This run uses the IHP SG13G2 PDK with a modified .lib file. The gates' delay, capacitance and power values were changed, so the results differ from those of the original IHP SG13G2. The other PDK files (.lef, .gds, wire RC) are unchanged.

## src/rtl/comparator_pkg.sv

```systemverilog
// Shared width default and compare-result encoding for the comparator slice.
package comparator_pkg;

    localparam int DEFAULT_WIDTH = 8;

    typedef enum logic [1:0] {
        CMP_LT,
        CMP_EQ,
        CMP_GT
    } cmp_result_e;

endpackage

```

## src/rtl/comparator_core.sv

```systemverilog
// Combinational magnitude compare and absolute difference in signed or unsigned mode.
module comparator_core
    import comparator_pkg::*;
#(
    parameter int WIDTH = DEFAULT_WIDTH
) (
    input  logic             is_signed,
    input  logic [WIDTH-1:0] a,
    input  logic [WIDTH-1:0] b,
    output cmp_result_e      result,
    output logic [WIDTH-1:0] abs_diff
);

    logic [WIDTH:0] a_ext;
    logic [WIDTH:0] b_ext;
    logic [WIDTH:0] diff_ext;

    // One extra bit lets a single signed compare serve both modes: sign-extend
    // in signed mode, zero-extend in unsigned mode.
    always_comb begin
        a_ext    = {is_signed & a[WIDTH-1], a};
        b_ext    = {is_signed & b[WIDTH-1], b};
        result   = CMP_EQ;
        diff_ext = '0;
        if (a_ext == b_ext) begin
            result   = CMP_EQ;
            diff_ext = '0;
        end else if ($signed(a_ext) < $signed(b_ext)) begin
            result   = CMP_LT;
            diff_ext = b_ext - a_ext;
        end else begin
            result   = CMP_GT;
            diff_ext = a_ext - b_ext;
        end
    end

    // The ordered subtraction never sets the top bit; folding it in saturates instead of wrapping.
    assign abs_diff = diff_ext[WIDTH-1:0] | {WIDTH{diff_ext[WIDTH]}};

endmodule

```

## src/rtl/comparator.sv

```systemverilog
// Registered comparator: qualifies inputs, decodes the core result to one-hot flags, holds results.
module comparator
    import comparator_pkg::*;
#(
    parameter int WIDTH          = DEFAULT_WIDTH,
    parameter int SIGNED_DEFAULT = 0
) (
    input  logic             clk,
    input  logic             rst,
    input  logic             in_valid,
    input  logic             is_signed,
    input  logic [WIDTH-1:0] a,
    input  logic [WIDTH-1:0] b,
    output logic             out_valid,
    output logic             lt,
    output logic             eq,
    output logic             gt,
    output logic [WIDTH-1:0] diff
);

    if (WIDTH < 1 || WIDTH > 64 || SIGNED_DEFAULT < 0 || SIGNED_DEFAULT > 1) begin : g_bad_param
        $error("comparator: WIDTH must be 1..64 and SIGNED_DEFAULT 0 or 1");
    end

    cmp_result_e      core_result;
    logic [WIDTH-1:0] core_diff;

    logic             out_valid_d, out_valid_q;
    logic             lt_d, lt_q;
    logic             eq_d, eq_q;
    logic             gt_d, gt_q;
    logic [WIDTH-1:0] diff_d, diff_q;

    comparator_core #(
        .WIDTH(WIDTH)
    ) u_core (
        .is_signed(is_signed),
        .a        (a),
        .b        (b),
        .result   (core_result),
        .abs_diff (core_diff)
    );

    // Results load only on a sampled transaction and otherwise hold.
    always_comb begin
        out_valid_d = in_valid;
        lt_d        = lt_q;
        eq_d        = eq_q;
        gt_d        = gt_q;
        diff_d      = diff_q;
        if (in_valid) begin
            lt_d   = (core_result == CMP_LT);
            eq_d   = (core_result == CMP_EQ);
            gt_d   = (core_result == CMP_GT);
            diff_d = core_diff;
        end
    end

    always_ff @(posedge clk) begin
        if (rst) begin
            out_valid_q <= 1'b0;
            lt_q        <= 1'b0;
            eq_q        <= 1'b0;
            gt_q        <= 1'b0;
            diff_q      <= '0;
        end else begin
            out_valid_q <= out_valid_d;
            lt_q        <= lt_d;
            eq_q        <= eq_d;
            gt_q        <= gt_d;
            diff_q      <= diff_d;
        end
    end

    assign out_valid = out_valid_q;
    assign lt        = lt_q;
    assign eq        = eq_q;
    assign gt        = gt_q;
    assign diff      = diff_q;

endmodule

```

## config.mk

```make
export PLATFORM = ihp-sg13g2
export DESIGN_NAME = comparator
export DESIGN_NICKNAME = d
export VERILOG_FILES = /design/src/rtl/comparator_pkg.sv /design/src/rtl/comparator_core.sv /design/src/rtl/comparator.sv
export SDC_FILE = /design/constraint.sdc
export NUM_CORES = 1
export LEC_CHECK = 0
export BUFFER_PORTS_ARGS = -buffer_cell sg13g2_buf_2
export CAP_MARGIN = 40
export CORE_UTILIZATION = 45
export CTS_BUF_LIST = sg13g2_buf_8
export CTS_CLUSTER_DIAMETER = 100
export DETAILED_ROUTE_END_ITERATION = 6
export LIB_FILES = /design/modified/sg13g2_stdcell_typ_1p20V_25C.lib
export MAX_ROUTING_LAYER = Metal4
export PLACE_DENSITY = 0.68
export RECOVER_POWER = 100
export SKIP_CTS_REPAIR_TIMING = 1
export SKIP_LAST_GASP = 1
export SLEW_MARGIN = 10
export SYNTH_ARGS = -nofsm -noshare
export SYNTH_HDL_FRONTEND = slang
export SYNTH_SLANG_ARGS = --single-unit
export TNS_END_PERCENT = 1
```

## constraint.sdc

```tcl
create_clock -name clk -period 3.5 [get_ports clk]
set_input_delay 0.175 -clock clk [delete_from_list [all_inputs] [get_ports clk]]
set_output_delay 0.175 -clock clk [all_outputs]
set_load 0.01 [all_outputs]
```

## ihp-sg13g2_excerpts/config.mk

```make
# Some lines of ihp-sg13g2/config.mk
# The design's config.mk overrides what is set with ?=.
export DONT_USE_CELLS += \
sg13g2_lgcp_1 \
sg13g2_sighold \
sg13g2_slgcp_1 \
sg13g2_dfrbp_2
export IO_PLACER_V ?= Metal2
export IO_PLACER_H ?= Metal3
export CORE_MARGIN ?= 17.5
export PLACE_DENSITY ?= 0.65
export MIN_ROUTING_LAYER    ?= Metal2
export MAX_ROUTING_LAYER    ?= Metal5
```

## ihp-sg13g2_excerpts/tech.lef

```lef
# Some lines of ihp-sg13g2/lef/sg13g2_tech.lef
LAYER Metal1
  TYPE ROUTING ;
  DIRECTION HORIZONTAL ;
  PITCH 0.42 ;
  WIDTH 0.16 ;
END Metal1
LAYER Metal2
  TYPE ROUTING ;
  DIRECTION VERTICAL ;
  PITCH 0.48 ;
  WIDTH 0.20 ;
END Metal2
LAYER Metal3
  TYPE ROUTING ;
  DIRECTION HORIZONTAL ;
  PITCH 0.42 ;
  WIDTH 0.20 ;
END Metal3
LAYER Metal4
  TYPE ROUTING ;
  DIRECTION VERTICAL ;
  PITCH 0.48 ;
  WIDTH 0.20 ;
END Metal4
LAYER Metal5
  TYPE ROUTING ;
  DIRECTION HORIZONTAL ;
  PITCH 0.42 ;
  WIDTH 0.20 ;
END Metal5
# Some lines of ihp-sg13g2/lef/sg13g2_stdcell.lef
SITE CoreSite
  CLASS CORE ;
  SIZE 0.48 BY 3.78 ;
END CoreSite
```

## ihp-sg13g2_excerpts/setRC.tcl

```tcl
# Some lines of ihp-sg13g2/setRC.tcl
# Resistance in kohm and capacitance in pF, per um of wire. Final timing uses extracted values instead.
set_layer_rc -layer Metal2 -resistance 2.53519E-03 -capacitance 1.69121E-04
set_layer_rc -layer Metal3 -resistance 1.54329E-03 -capacitance 1.82832E-04
set_layer_rc -layer Metal4 -resistance 6.31424E-04 -capacitance 1.66454E-04
set_layer_rc -layer Metal5 -resistance 6.84051E-04 -capacitance 8.57431E-05
set_wire_rc -signal -resistance 2.07259E-03 -capacitance 1.73072E-04
set_wire_rc -clock -resistance 2.48603E-03 -capacitance 1.44812E-04
```

## ihp-sg13g2_excerpts/modified/cells.lib

```liberty
/* Modified .lib (not the original IHP SG13G2 values) */
/* Excerpt of the modified library that the flow read. Cells: for some kinds of gate, the type with
   the most instances after synthesis (run 1). It also covers part of the worst setup path after
   synthesis (run 1). Delay tables are given for some arcs of that path, cut to the rows and columns
   near its slews and loads. Where several tables fit an arc's edges, the slowest sets its delay;
   tables that set no delay on this path are left out. The other tables are samples, cut to their
   first index points. Other cells, attributes and tables are omitted. */
/* /design/modified/sg13g2_stdcell_typ_1p20V_25C.lib (modified) */
library (sg13g2_stdcell_typ_1p20V_25C) {
  delay_model : table_lookup;
  capacitive_load_unit (1,pf);
  leakage_power_unit : "1pW";
  time_unit : "1ns";
  voltage_unit : "1V";
  input_threshold_pct_fall : 50;
  input_threshold_pct_rise : 50;
  nom_voltage : 1.2;
  output_threshold_pct_fall : 50;
  output_threshold_pct_rise : 50;
  slew_lower_threshold_pct_fall : 20;
  slew_lower_threshold_pct_rise : 20;
  slew_upper_threshold_pct_fall : 80;
  slew_upper_threshold_pct_rise : 80;
  power_lut_template (POWER_7x7ds1) {
    variable_1 : input_transition_time;
    variable_2 : total_output_net_capacitance;
  }
  lu_table_template (TIMING_DELAY_7x7ds1) {
    variable_1 : input_net_transition;
    variable_2 : total_output_net_capacitance;
  }
  power_lut_template (passive_POWER_7x1ds1) {
    variable_1 : input_transition_time;
  }
  cell (sg13g2_a21oi_1) {
    area : 9.072;
    cell_leakage_power : 52.6594;
    pin (Y) {
      direction : "output";
      function : "!((A1*A2)+B1)";
      internal_power () {
        related_pin : "B1";
        rise_power (POWER_7x7ds1) {
          index_1 ("0.0186, 0.0966");
          index_2 ("0.001, 0.0234");
          values ( \
            "0.00231502, 0.00277691", \
            "0.00225366, 0.00252001" \
          );
        }
      }
    }
    pin (A1) {
      direction : "input";
      capacitance : 0.00304406;
      rise_capacitance : 0.00301578;
      fall_capacitance : 0.00307234;
    }
    pin (A2) {
      direction : "input";
      capacitance : 0.00307998;
      rise_capacitance : 0.00312678;
      fall_capacitance : 0.00303319;
    }
    pin (B1) {
      direction : "input";
      capacitance : 0.00290707;
      rise_capacitance : 0.00297829;
      fall_capacitance : 0.00283587;
    }
  }
  cell (sg13g2_a221oi_1) {
    area : 14.5152;
    pin (Y) {
      direction : "output";
      function : "!((A1*A2)+(B1*B2)+C1)";
      timing () {
        related_pin : "B1";
        timing_sense : negative_unate;
        timing_type : combinational;
        when : "(A1 * !A2 * B2 * !C1)";
        cell_rise (TIMING_DELAY_7x7ds1) {
          index_1 ("0.0966, 0.174");
          index_2 ("0.001, 0.0234");
          values ( \
            "0.12821, 0.342248", \
            "0.148665, 0.369513" \
          );
        }
      }
    }
    pin (A1) {
      direction : "input";
      capacitance : 0.00299622;
      rise_capacitance : 0.00297066;
      fall_capacitance : 0.00302177;
    }
    pin (A2) {
      direction : "input";
      capacitance : 0.00303249;
      rise_capacitance : 0.00308127;
      fall_capacitance : 0.00298373;
    }
    pin (B1) {
      direction : "input";
      capacitance : 0.00295378;
      rise_capacitance : 0.00294537;
      fall_capacitance : 0.00296218;
    }
    pin (B2) {
      direction : "input";
      capacitance : 0.0030508;
      rise_capacitance : 0.0031161;
      fall_capacitance : 0.0029855;
    }
    pin (C1) {
      direction : "input";
      capacitance : 0.00288446;
      rise_capacitance : 0.0029627;
      fall_capacitance : 0.00280621;
    }
  }
  cell (sg13g2_and2_1) {
    area : 9.072;
    cell_leakage_power : 75.6855;
    pin (X) {
      direction : "output";
      function : "(A*B)";
      timing () {
        related_pin : "A";
        timing_sense : positive_unate;
        timing_type : combinational;
        cell_fall (TIMING_DELAY_7x7ds1) {
          index_1 ("0.0186, 0.0966, 0.174");
          index_2 ("0.001, 0.0234");
          values ( \
            "0.0659652, 0.131389", \
            "0.105227, 0.172281", \
            "0.129698, 0.198627" \
          );
        }
      }
    }
    pin (A) {
      direction : "input";
      capacitance : 0.00183064;
      rise_capacitance : 0.00183195;
      fall_capacitance : 0.00182933;
    }
    pin (B) {
      direction : "input";
      capacitance : 0.00182601;
      rise_capacitance : 0.00186444;
      fall_capacitance : 0.00178757;
    }
  }
  cell (sg13g2_buf_1) {
    area : 7.2576;
    cell_leakage_power : 47.4363;
    pin (X) {
      direction : "output";
      function : "A";
    }
    pin (A) {
      direction : "input";
      capacitance : 0.00192388;
      rise_capacitance : 0.00194882;
      fall_capacitance : 0.00189894;
    }
  }
  cell (sg13g2_buf_2) {
    area : 9.072;
    pin (X) {
      direction : "output";
      function : "A";
      timing () {
        related_pin : "A";
        timing_sense : positive_unate;
        timing_type : combinational;
        cell_rise (TIMING_DELAY_7x7ds1) {
          index_1 ("0.0966, 0.174, 0.3294, 0.6408");
          index_2 ("0.001, 0.0468");
          values ( \
            "0.126236, 0.222376", \
            "0.15894, 0.257079", \
            "0.206269, 0.310118", \
            "0.271265, 0.388461" \
          );
        }
      }
    }
    pin (A) {
      direction : "input";
      capacitance : 0.00222637;
      rise_capacitance : 0.00226355;
      fall_capacitance : 0.00218919;
    }
  }
  cell (sg13g2_dfrbpq_1) {
    area : 48.9888;
    cell_leakage_power : 372.677;
    pin (Q) {
      direction : "output";
      function : "IQ";
      timing () {
        related_pin : "CLK";
        timing_sense : non_unate;
        timing_type : rising_edge;
        cell_rise (TIMING_DELAY_7x7ds1) {
          index_1 ("0.0186, 0.0966");
          index_2 ("0.001, 0.0234, 0.039");
          values ( \
            "0.186011, 0.263652, 0.315198", \
            "0.230721, 0.309045, 0.360729" \
          );
        }
      }
    }
    pin (CLK) {
      direction : "input";
      capacitance : 0.00265889;
      rise_capacitance : 0.00285058;
      fall_capacitance : 0.00243526;
      internal_power () {
        rise_power (passive_POWER_7x1ds1) {
          index_1 ("0.0186, 0.0966, 0.174");
          values ( \
            "0.00872697, 0.0084218, 0.00844265" \
          );
        }
      }
    }
    pin (D) {
      direction : "input";
      capacitance : 0.00136284;
      rise_capacitance : 0.00135315;
      fall_capacitance : 0.00137253;
    }
    pin (RESET_B) {
      direction : "input";
      capacitance : 0.00488319;
      rise_capacitance : 0.00489273;
      fall_capacitance : 0.00487524;
    }
    ff (IQ,IQN) {
      clear : "RESET_B'";
      clocked_on : "CLK";
      next_state : "D";
    }
  }
  cell (sg13g2_inv_1) {
    area : 5.4432;
    cell_leakage_power : 32.1316;
    pin (Y) {
      direction : "output";
      function : "!(A)";
      timing () {
        related_pin : "A";
        timing_sense : negative_unate;
        timing_type : combinational;
        cell_rise (TIMING_DELAY_7x7ds1) {
          index_1 ("0.0186, 0.0966");
          index_2 ("0.001, 0.0234");
          values ( \
            "0.024472, 0.101027", \
            "0.0474017, 0.151581" \
          );
        }
      }
    }
    pin (A) {
      direction : "input";
      capacitance : 0.00215059;
      rise_capacitance : 0.0021894;
      fall_capacitance : 0.00211178;
    }
  }
  cell (sg13g2_mux2_1) {
    area : 18.144;
    cell_leakage_power : 182.291;
    pin (X) {
      direction : "output";
      function : "(!S*A0)+(S*A1)";
      timing () {
        related_pin : "A0";
        timing_sense : positive_unate;
        timing_type : combinational;
        cell_rise (TIMING_DELAY_7x7ds1) {
          index_1 ("0.0186, 0.0966, 0.174");
          index_2 ("0.001, 0.0234");
          values ( \
            "0.101869, 0.192928", \
            "0.147661, 0.239148", \
            "0.178822, 0.271461" \
          );
        }
      }
    }
    pin (A0) {
      direction : "input";
      capacitance : 0.00191858;
      rise_capacitance : 0.00194788;
      fall_capacitance : 0.00188928;
    }
    pin (A1) {
      direction : "input";
      capacitance : 0.00199038;
      rise_capacitance : 0.00201956;
      fall_capacitance : 0.0019612;
    }
    pin (S) {
      direction : "input";
      capacitance : 0.00348471;
      rise_capacitance : 0.00351665;
      fall_capacitance : 0.00345278;
    }
  }
  cell (sg13g2_nand2_1) {
    area : 7.2576;
    cell_leakage_power : 30.0609;
    pin (Y) {
      direction : "output";
      function : "!(A*B)";
      timing () {
        related_pin : "A";
        timing_sense : negative_unate;
        timing_type : combinational;
        cell_rise (TIMING_DELAY_7x7ds1) {
          index_1 ("0.0186, 0.0966, 0.174");
          index_2 ("0.001, 0.0234");
          values ( \
            "0.0243083, 0.0929405", \
            "0.046765, 0.138579", \
            "0.0579719, 0.17474" \
          );
        }
      }
    }
    pin (A) {
      direction : "input";
      capacitance : 0.0026262;
      rise_capacitance : 0.00266415;
      fall_capacitance : 0.00258824;
    }
    pin (B) {
      direction : "input";
      capacitance : 0.00271009;
      rise_capacitance : 0.00281739;
      fall_capacitance : 0.00260278;
    }
  }
  cell (sg13g2_nor2_1) {
    area : 7.2576;
    cell_leakage_power : 60.5342;
    pin (Y) {
      direction : "output";
      function : "!(A+B)";
    }
    pin (A) {
      direction : "input";
      capacitance : 0.00243254;
      rise_capacitance : 0.00240974;
      fall_capacitance : 0.00245534;
    }
    pin (B) {
      direction : "input";
      capacitance : 0.00233525;
      rise_capacitance : 0.00239422;
      fall_capacitance : 0.00227627;
    }
  }
  cell (sg13g2_nor2_2) {
    area : 10.8864;
    pin (Y) {
      direction : "output";
      function : "!(A+B)";
      timing () {
        related_pin : "B";
        timing_sense : negative_unate;
        timing_type : combinational;
        cell_rise (TIMING_DELAY_7x7ds1) {
          index_1 ("0.0186, 0.0966");
          index_2 ("0.001, 0.0234");
          values ( \
            "0.0391367, 0.12514", \
            "0.064997, 0.167885" \
          );
        }
      }
    }
    pin (A) {
      direction : "input";
      capacitance : 0.00464266;
      rise_capacitance : 0.00460608;
      fall_capacitance : 0.00467923;
    }
    pin (B) {
      direction : "input";
      capacitance : 0.00448346;
      rise_capacitance : 0.0046009;
      fall_capacitance : 0.00436601;
    }
  }
  cell (sg13g2_o21ai_1) {
    area : 9.072;
    cell_leakage_power : 60.7872;
    pin (Y) {
      direction : "output";
      function : "!((A1+A2)*B1)";
      timing () {
        related_pin : "B1";
        timing_sense : negative_unate;
        timing_type : combinational;
        when : "(!A1 * A2)";
        cell_fall (TIMING_DELAY_7x7ds1) {
          index_1 ("0.0186, 0.0966");
          index_2 ("0.001, 0.0234");
          values ( \
            "0.0335858, 0.137963", \
            "0.0564506, 0.181396" \
          );
        }
      }
      internal_power () {
        related_pin : "B1";
        rise_power (POWER_7x7ds1) {
          index_1 ("0.0186, 0.0966");
          index_2 ("0.001, 0.0234, 0.039");
          values ( \
            "0.00245112, 0.00319442, 0.00318338", \
            "0.00222914, 0.00285281, 0.00290921" \
          );
        }
      }
    }
    pin (A1) {
      direction : "input";
      capacitance : 0.00236009;
      rise_capacitance : 0.00242493;
      fall_capacitance : 0.00229524;
    }
    pin (A2) {
      direction : "input";
      capacitance : 0.00233842;
      rise_capacitance : 0.00246928;
      fall_capacitance : 0.00220756;
    }
    pin (B1) {
      direction : "input";
      capacitance : 0.00224674;
      rise_capacitance : 0.00230973;
      fall_capacitance : 0.00218375;
    }
  }
  cell (sg13g2_or3_1) {
    area : 12.7008;
    cell_leakage_power : 76.8115;
    pin (X) {
      direction : "output";
      function : "(A+B+C)";
      timing () {
        related_pin : "A";
        timing_sense : positive_unate;
        timing_type : combinational;
        cell_rise (TIMING_DELAY_7x7ds1) {
          index_1 ("0.0186, 0.0966, 0.174");
          index_2 ("0.001, 0.0234, 0.039");
          values ( \
            "0.0826322, 0.169212, 0.225161", \
            "0.134966, 0.222051, 0.277948", \
            "0.170546, 0.259028, 0.314877" \
          );
        }
      }
    }
    pin (A) {
      direction : "input";
      capacitance : 0.00238669;
      rise_capacitance : 0.00239643;
      fall_capacitance : 0.00237697;
    }
    pin (B) {
      direction : "input";
      capacitance : 0.00232542;
      rise_capacitance : 0.00235923;
      fall_capacitance : 0.00229161;
    }
    pin (C) {
      direction : "input";
      capacitance : 0.00221083;
      rise_capacitance : 0.00229944;
      fall_capacitance : 0.00212224;
    }
  }
  cell (sg13g2_tiehi) {
    area : 7.2576;
    cell_leakage_power : 30.1944;
    pin (L_HI) {
      direction : "output";
      function : "1";
    }
  }
  cell (sg13g2_xnor2_1) {
    area : 14.5152;
    cell_leakage_power : 68.1684;
    pin (Y) {
      direction : "output";
      function : "!(A^B)";
    }
    pin (A) {
      direction : "input";
      capacitance : 0.00511583;
      rise_capacitance : 0.00514603;
      fall_capacitance : 0.00508563;
    }
    pin (B) {
      direction : "input";
      capacitance : 0.00463036;
      rise_capacitance : 0.00464975;
      fall_capacitance : 0.00461098;
    }
  }
  cell (sg13g2_xor2_1) {
    area : 14.5152;
    pin (X) {
      direction : "output";
      function : "(A^B)";
      timing () {
        related_pin : "B";
        timing_sense : positive_unate;
        timing_type : combinational;
        when : "!A";
        cell_fall (TIMING_DELAY_7x7ds1) {
          index_1 ("0.0186, 0.0966, 0.174");
          index_2 ("0.001, 0.0234");
          values ( \
            "0.106873, 0.187276", \
            "0.148075, 0.230385", \
            "0.176132, 0.260513" \
          );
        }
      }
    }
    pin (A) {
      direction : "input";
      capacitance : 0.0052282;
      rise_capacitance : 0.00529042;
      fall_capacitance : 0.00516596;
    }
    pin (B) {
      direction : "input";
      capacitance : 0.00467341;
      rise_capacitance : 0.00474726;
      fall_capacitance : 0.00459955;
    }
  }
}
```

(results with the modified .lib)
Yosys cells after proc, flatten, opt, wreduce, memory -nomap -nowiden. Cells that the tools add are included.

Register bits after elaboration: 12. Output and inout port bits: 12.

$add $sub $neg: 2. Muxes and demuxes: 4. Reductions and logical operators: 1. $lt $le $gt $ge: 1. Bitwise logic cells: 3. Equality and inequality tests: 3.

Operator list (number): 2-to-1 mux 9 bit (2); subtractor 9 bit (2); equality test 9 bit (1); < comparator 9 bit (1); bitwise OR 8 bit (1); 2-to-1 mux 2 bit (2); AND 1 bit (2); equality test 2 x 1 -> 1 bit, second input constant (1); equality test 2 bit, second input constant (1); logical NOT 2 bit (1).

Depth between registers and ports, before layout. Gate-level depths: netlist (run 1).

Word-level depth: 5. Depth in mapped cells: 9. Depth with buffers taken out: 7.

By module. From an unflattened synthesis (run 1), not the netlist that was laid out.

Cells, all modules: 173. Area total of the unflattened synthesis: 2182.7 um^2.

Modules (own cells, without submodules): comparator_core (cells an instance 122, times used 1, area an instance 1224.7 um^2, sequential area each 0.0 um^2); comparator (cells an instance 51, times used 1, area an instance 958.0 um^2, sequential area each 587.9 um^2).

Worst setup path after synthesis (run 1). OpenSTA, ideal clock, no wires.

Kind: input-to-reg. Start point: in a[4]. End point: reg diff_q[6], in the netlist diff[6]. Cell stages on the path: 9. Buffers on the path: 2. Data arrival time: 1385 ps. Path slack: 1946 ps. Data required time: 3332 ps. Cell sequence: buf_8 -> xor2_1 -> nor2_2 -> o21ai_1 -> a221oi_1 -> buf_2 -> nor3_1 -> and2_1 -> nor4_2.

Cells in the longest elaborated chain, start to end: 4. Elaborated cells between the ends (all ways): 7. Classes of those cells: add/sub (2); order compare (1); eq/ne (1); mux (2); bitwise (1).

Ends and longest elaborated chain: from (decl) (RTL line comparator.sv:12) `input logic [WIDTH-1:0] a,`; subtractor 9 bit (tied with other cells) (RTL line comparator_core.sv:33) `diff_ext = a_ext - b_ext;`; 2-to-1 mux 9 bit (RTL line comparator_core.sv:28) `end else if ($signed(a_ext) < $signed(b_ext)) begin`; 2-to-1 mux 9 bit * (RTL line comparator_core.sv:25) `if (a_ext == b_ext) begin`; bitwise OR 8 bit * (RTL line comparator_core.sv:38) `assign abs_diff = diff_ext[WIDTH-1:0] | {WIDTH{diff_ext[WIDTH]}};`; to (signal assigned) (RTL line comparator.sv:71) `diff_q <= diff_d;`; to (decl) (RTL line comparator.sv:32) `logic [WIDTH-1:0] diff_d, diff_q;`.

Mark *: on every way between the ends. The rest lies on a longest branch, timed or not. A chain may end at the register's enable or synchronous reset.

Worst setup path in the final report (run 1).
Start point: in a[3]. End point: reg diff_q[6], in the netlist diff[6].

Same word-level chain as after synthesis.

The excerpt's cells in the synthesized netlist (run 1).
Cells by type: o21ai_1 (number 22, total area 199.6 um^2); nand2_1 (number 16, total area 116.1 um^2); a21oi_1 (number 14, total area 127.0 um^2); dfrbpq_1 (number 12, total area 587.9 um^2); nor2_1 (number 12, total area 87.1 um^2); inv_1 (number 10, total area 54.4 um^2); and2_1 (number 9, total area 81.6 um^2); mux2_1 (number 5, total area 90.7 um^2); a221oi_1 (number 4, total area 58.1 um^2); xnor2_1 (number 3, total area 43.5 um^2); xor2_1 (number 3, total area 43.5 um^2); or3_1 (number 2, total area 25.4 um^2); buf_1 (number 2, total area 14.5 um^2); nor2_2 (number 1, total area 10.9 um^2); buf_2 (number 1, total area 9.1 um^2); tiehi (number 1, total area 7.3 um^2); other types (13) (number 61, total area 627.7 um^2); total (number 178, total area 2184.5 um^2).

Worst setup path after synthesis (run 1), arc by arc. OpenSTA, ideal clock, no wires.

Kind: input-to-reg. Arrival at the input port: 0.1750 ns.

Arc by arc: buf_8 (pins A->X, edge in and out fall->fall, input slew 0.0000 ns, fanout 8, load 0.0233 pF, cell delay 0.0837 ns, output arrival 0.2587 ns); xor2_1 (pins B->X, edge in and out fall->fall, input slew 0.0320 ns, fanout 2, load 0.0070 pF, cell delay 0.1354 ns, output arrival 0.3942 ns); nor2_2 (pins B->Y, edge in and out fall->rise, input slew 0.0829 ns, fanout 4, load 0.0111 pF, cell delay 0.1053 ns, output arrival 0.4995 ns); o21ai_1 (pins B1->Y, edge in and out rise->fall, input slew 0.0920 ns, fanout 5, load 0.0135 pF, cell delay 0.1240 ns, output arrival 0.6234 ns); a221oi_1 (pins B1->Y, edge in and out fall->rise, input slew 0.1190 ns, fanout 4, load 0.0111 pF, cell delay 0.2317 ns, output arrival 0.8552 ns); buf_2 (pins A->X, edge in and out rise->rise, input slew 0.2178 ns, fanout 10, load 0.0241 pF, cell delay 0.2226 ns, output arrival 1.0777 ns); nor3_1 (pins B->Y, edge in and out rise->fall, input slew 0.0888 ns, fanout 1, load 0.0018 pF, cell delay 0.0695 ns, output arrival 1.1472 ns); and2_1 (pins A->X, edge in and out fall->fall, input slew 0.0581 ns, fanout 1, load 0.0046 pF, cell delay 0.0965 ns, output arrival 1.2437 ns); nor4_2 (pins B->Y, edge in and out fall->rise, input slew 0.0308 ns, fanout 1, load 0.0014 pF, cell delay 0.1418 ns, output arrival 1.3855 ns).

Data arrival time: 1.3855 ns. Data required time: 3.3316 ns. Path slack: 1.9461 ns.

(results with the modified .lib)
==> results_dict.tcl, run 1 <==
set metrics [dict create \
    status "finished, final reports clean" \
    place_inst 220 \
    grt_overflow 0 \
    clkSinkCount 12 \
    multi_input_area_um2 1473 \
    antenna_cells 0 \
    min_path_cells 2 \
    antenna_found_initial 0 \
    coreArea_um2 4703 \
    drive_gt1_share_pct 9.417 \
    ios 32 \
    finalPower_mw 0.3962 \
    areaGrowthSynthToFinish_pct 17.03 \
    hold_viol 0 \
    tightestPinTransition_ns 0.3533 \
    placed_area_um2 2527 \
    synth_seq_area_share_pct 26.91 \
    fin_cells 223 \
    maxCapViolations 0 \
    regArea_um2 587.9 \
    rsz0062_at_grt "false" \
    grt-busiest-layer "Metal2" \
    reg2reg_slack_ns 2.83 \
    peakVddDrop_mv 0.4508 \
    period_share_pct 57.87 \
    num_rows 18 \
    hold_class "input port to flip-flop" \
    die_h_um 104.7 \
    cp_common_cell "buf_1" \
    pre_cts_ws_ns 1.494 \
    final-max-slew-violation-count 0 \
    wire_per_inst_um 21.64 \
    dr.first_iter.drc_count 70 \
    dp_hpwl_um 4096 \
    grt_pass1_vias 1350 \
    setup_viol 0 \
    worstRegToRegCells 3 \
    syn_area_um2 2185 \
    antenna_left 0 \
    drv_fanout 0 \
    cp_cell_sequence "buf_1, xor2_1, nor2_1, o21ai_1, a221oi_1, buf_1, nor3_1, and2_1, nor4_1" \
    numPortBuffers 31 \
    whs_ns 0.1906 \
    ys.flop_type "dfrbpq_1" \
    synth_cells 178 \
    cts_buffers 3 \
    synth_seq_cells 12 \
    synth.avg_cell_area_um2 12.27 \
    root_buffer "buf_8" \
    vias 1356 \
    htreeDepth 1 \
    cp.arrival_ns 2.02 \
    max_stage_delay_ns 0.37 \
    dieArea_um2 10960 \
    num_tap_cells 0 \
    synth.distinct_cells 29 \
    worst_setup_path_start_kind "input port" \
    grt_pass1_wl_um 7840 \
    routed_wl_um 4825 \
    fin_nets 245 \
    slowest_stage "a221oi_1" \
    gp_congestion 0.6152 \
    yosysTopAreaCell "dfrbpq_1" \
    crit_type "input port to flip-flop" \
    max_freq_ghz 0.4938 \
    metal2_usage_pct 17.60 \
    worst-path-max-fanout 8 \
    cts_tree "built" \
    p_per_area_nw_per_um2 155.0 \
    setup_tns_ns 0 \
    clock_path_buffers 2 \
    vias_per_cell 6.081 \
    ys_warn_count 1 \
    synth_area_leaders "dfrbpq_1, o21ai_1, a21oi_1, nand2b_1, nand2_1" \
    gr-usage-metal3_pct 8.890 \
    critPathCaptureType "flip-flop" \
    first_pass_iters 4 \
    fin_area_um2 2556 \
    drc_errors 0 \
    synth_top_area_share_pct 26.91 \
    grt_max_degree 9 \
    die-width_um 104.7 \
    critPathRequiredTime_ns 3.50 \
    initial_core_util_pct 46.45 \
    fin_crit_ns 2.025 \
    grtUsageTotal_pct 8.876 \
    skew_ns 0 \
    utilization_pct 54.36 \
    fillers 322 \
    p_leak_nw 71.67 \
    finalWorstSetupSlack_ns 1.475 \
    globalRoutemetal4Util_pct 0.1354 \
    slew-limit-headroom_pct 85.91 \
    clk_latency_ns 0.17 \
    clk_transition_reported_paths_ns 0.04 \
]
## logic make-up (layout without fill, tap and decap cells)
group,after synthesis,after routing,share of synthesized area (%)
muxes,6,6,5.067
DFF,12,12,26.91
xor gates and xnor gates,6,6,3.987
and+or+nand+nor,96,96,39.87
buffers and inverters,14,48,4.651
AOI/OAI and AO/OA,43,43,19.18
other,1,12,0.3322
## power by group
group / internal (mW) / switching (mW) / total [mW]
clock: 0.0951 / 0.0304 / 0.126
combinational: 0.0542 / 0.0551 / 0.109
sequential: 0.159 / 0.00289 / 0.161
total: 0.308 / 0.0883 / 0.396
## path summary, 6_finish.rpt
path | start | endpoint
max | a[3] | diff[6]
min | rst | eq
max reg2reg | gt | gt
min reg2reg | diff[3] | diff[3]
## state kept, by name, summed over array words and instances, names as in the netlist
| name | flops |
|---|---|
| gt | 1 |
| lt | 1 |
| diff | 8 |
| eq | 1 |
| out_valid | 1 |
## layout by cell type (no fill, tap or decap), types with 4 or more instances in the layout
cell / n
nor3_1: 9
nor2_1: 13
nor2b_1: 11
a221oi_1: 4
inv_1: 10
nor4_1: 5
and2_1: 9
nand2b_1: 13
buf_1: 19
buf_2: 16
nand2_1: 16
dfrbpq_1: 12
nand3_1: 11
nand3b_1: 5
tiehi: 12
mux2_1: 5
o21ai_1: 22
a21oi_1: 14
## per-layer routing
layer   up-vias  routed length (um)
Metal2      608                2652
Metal3       36                2038
Metal1      712                   -
Metal5        -                   0
Metal4        0                 134
## worst max-delay path: cells and delay by family
kind            cells  cell delay, ns
compound gates      2            0.59
xor+xnor            1            0.17
buf+inv             2            0.48
simple gates        4            0.60
## synthesized netlist by cell type, types with 3 or more instances
library cell / number
o21ai_1: 22
nand2_1: 16
a21oi_1: 14
nand2b_1: 13
dfrbpq_1: 12
nor2_1: 12
nand3_1: 11
nor2b_1: 11
inv_1: 10
and2_1: 9
nor3_1: 9
mux2_1: 5
nand3b_1: 5
a221oi_1: 4
nor4_1: 4
xnor2_1: 3
xor2_1: 3
## layout make-up
class / count / area share, %
Inverter: 10 / 2.129
Timing Repair Buffer: 35 / 11.07
Sequential cell: 12 / 23.00
Clock buffer: 3 / 2.768
Tie cell: 12 / 3.407
Multi-Input combinational cell: 151 / 57.63
No activity file was read; power rests on OpenSTA's default activity.
==> run 2, diff against run 1 <==
Settings changed: ABC_AREA from default to 1, PLACE_DENSITY 0.68 to 0.72.
Clock period 3.5 ns to 1.8 ns, I/O delays scaled along.
(results with the modified .lib)
==> results_dict.tcl, run 2 <==
set metrics [dict create \
    antenna_found_initial 0 \
    grt_overflow 0 \
    synth_seq_area_share_pct 29.94 \
    vias_per_cell 5.145 \
    drive_gt1_share_pct 16.74 \
    num_tap_cells 0 \
    dr.first_iter.drc_count 75 \
    worst_setup_path_start_kind "input port" \
    first_pass_iters 4 \
    fin_crit_ns 1.480 \
    fin_area_um2 2370 \
    maxCapViolations 0 \
    tightestPinTransition_ns 0.2248 \
    drc_errors 0 \
    wire_per_inst_um 17.19 \
    hold_class "input port to flip-flop" \
    cp.arrival_ns 1.50 \
    setup_tns_ns 0 \
    power_switching_mw 0.1582 \
    cts_tree "built" \
    placed_area_um2 2339 \
    antenna_left 0 \
    root_buffer "buf_8" \
    peakVddDrop_mv 1.900 \
    synth.distinct_cells 22 \
    final-max-slew-violation-count 0 \
    grt_max_degree 9 \
    grt_pass1_vias 1181 \
    areaGrowthSynthToFinish_pct 20.70 \
    utilization_pct 56.08 \
    ys_warn_count 1 \
    grt_pass1_wl_um 6472 \
    grtUsageTotal_pct 7.340 \
    gp_congestion 0.5922 \
    clk_latency_ns 0.17 \
    yosysTopAreaCell "dfrbpq_1" \
    num_rows 17 \
    skew_ns 0 \
    layout_common_cells "nand2_1, inv_1, o21ai_1" \
    die-width_um 101.1 \
    ios 32 \
    route.metal3.wl_um 1568 \
    p_sw_share_pct 21.50 \
    p_per_area_nw_per_um2 310.4 \
    synth_seq_cells 12 \
    fin_nets 243 \
    wirelength_metal2_um 2150 \
    p_comb_share_pct 25.3 \
    critPathRequiredTime_ns 1.82 \
    crit_type "input port to flip-flop" \
    setup_viol 0 \
    critPathCaptureType "flip-flop" \
    cts_buffers 3 \
    synth_top_area_share_pct 29.94 \
    antenna_cells 0 \
    clkSinkCount 12 \
    coreArea_um2 4226 \
    synth_area_leaders "dfrbpq_1, nand2_1, o21ai_1, a21oi_1, inv_1" \
    mostFrequentLayoutCell "nand2_1" \
    p_int_mw 0.5774 \
    initial_core_util_pct 46.46 \
    fillers 286 \
    syn_area_um2 1963 \
    cp_cell_sequence "buf_2, inv_1, nand2_1, nand2_1, nand3_1, nand2_1, nand2_2, nand2_2, nand2_1, nand2_2, nand2_1, inv_4, buf_1, o21ai_1, a21oi_1, o21ai_1, a21oi_1" \
    pwr-share-clk_pct 32.6 \
    wl_metal4_um 78 \
    seq_power_share_pct 42.1 \
    finalWorstSetupSlack_ns 0.3195 \
    dp_hpwl_um 3418 \
    slowest_stage "nand2_1" \
    cp_common_cell "nand2_1" \
    p_leak_nw 61.69 \
    synth_cells 174 \
    htreeDepth 1 \
    slew-limit-headroom_pct 91.03 \
    hold_viol 0 \
    drv_fanout 0 \
    largest_reg_flops 8 \
    period_share_pct 82.25 \
    rsz0062_at_grt "false" \
    numPortBuffers 31 \
    synth_most_common_cell "nand2_1" \
    die_h_um 101.1 \
    ys.flop_type "dfrbpq_1" \
    synth_common_cells "nand2_1, inv_1, o21ai_1, a21oi_1, nor2_1" \
    max_stage_delay_ns 0.19 \
    worst-path-max-fanout 8 \
    routed_wl_um 3798 \
    clk_transition_reported_paths_ns 0.03 \
    clock_path_buffers 2 \
    status "finished, final reports clean" \
    dieArea_um2 10210 \
    vias 1137 \
    pre_cts_ws_ns 0.3076 \
    synth.avg_cell_area_um2 11.28 \
    max_freq_ghz 0.6755 \
]
-- run 2: path summary, 6_finish.rpt --
path,cells past startpoint,from,endpoint,slack (ns)
worst max register to register,3,diff[1],diff[1],1.18
worst min register to register,2,eq,eq,0.35
worst max-delay path,17,b[1],diff[1],0.32
worst min-delay path,2,rst,eq,0.12
-- run 2: logic make-up (layout without fill, tap and decap cells) --
logic type	Yosys count	after routing	synth area share, %
buf+inv	31	67	9.704
other cells	1	12	0.3697
simple gates	82	82	35.67
compound gates	44	44	21.35
xor+xnor	4	4	2.957
flops	12	12	29.94
-- run 2: per-layer routing --
layer,global-route usage (%),vias up,part of all wire (%)
Metal1,-,646,-
Metal2,14.27,470,57
Metal3,7.639,21,41
Metal4,0,0,2.1
Metal5,-,-,0
-- run 2: worst max-delay path, delay by kind of cell --
family          cells  cell delay, ns
buf+inv             4            0.37
compound gates      4            0.32
simple gates        9            0.73
-- run 2: layout make-up --
class | instances | area (um2) | share of cell area (%)
tie | 12 | 87.09 | 3.675
multi-input combinational | 130 | 1163 | 49.08
clock buffer | 3 | 70.76 | 2.986
timing repair buffer | 35 | 284.9 | 12.02
inverter | 29 | 176.0 | 7.427
sequential | 12 | 587.9 | 24.81
-- run 2: power groups by stage --
| stage | Combinational [mW] | Sequential [mW] | Clock, mW |
|---|---|---|---|
| 2_1_floorplan | 0.122 | 0.316 | 0 |
| 3_3_place_gp | 0.192 | 0.312 | 0 |
| 3_5_place_dp | 0.196 | 0.313 | 0 |
| 4_1_cts | 0.196 | 0.310 | 0.245 |
| 5_1_grt | 0.211 | 0.311 | 0.254 |
| 6_report | 0.186 | 0.309 | 0.240 |
-- run 2: through the flow --
| stage | hold WS [ns] | power (mW) | cells |
|---|---|---|---|
| 2_1_floorplan | 0.1503 | 0.4385 | 185 |
| 3_3_place_gp | 0.2604 | 0.5039 | 218 |
| 3_5_place_dp | 0.2662 | 0.5086 | 218 |
| 4_1_cts | 0.08552 | 0.7513 | 221 |
| 5_1_grt | 0.1406 | 0.7754 | 221 |
| 6_report | 0.1205 | 0.7356 | 221 |
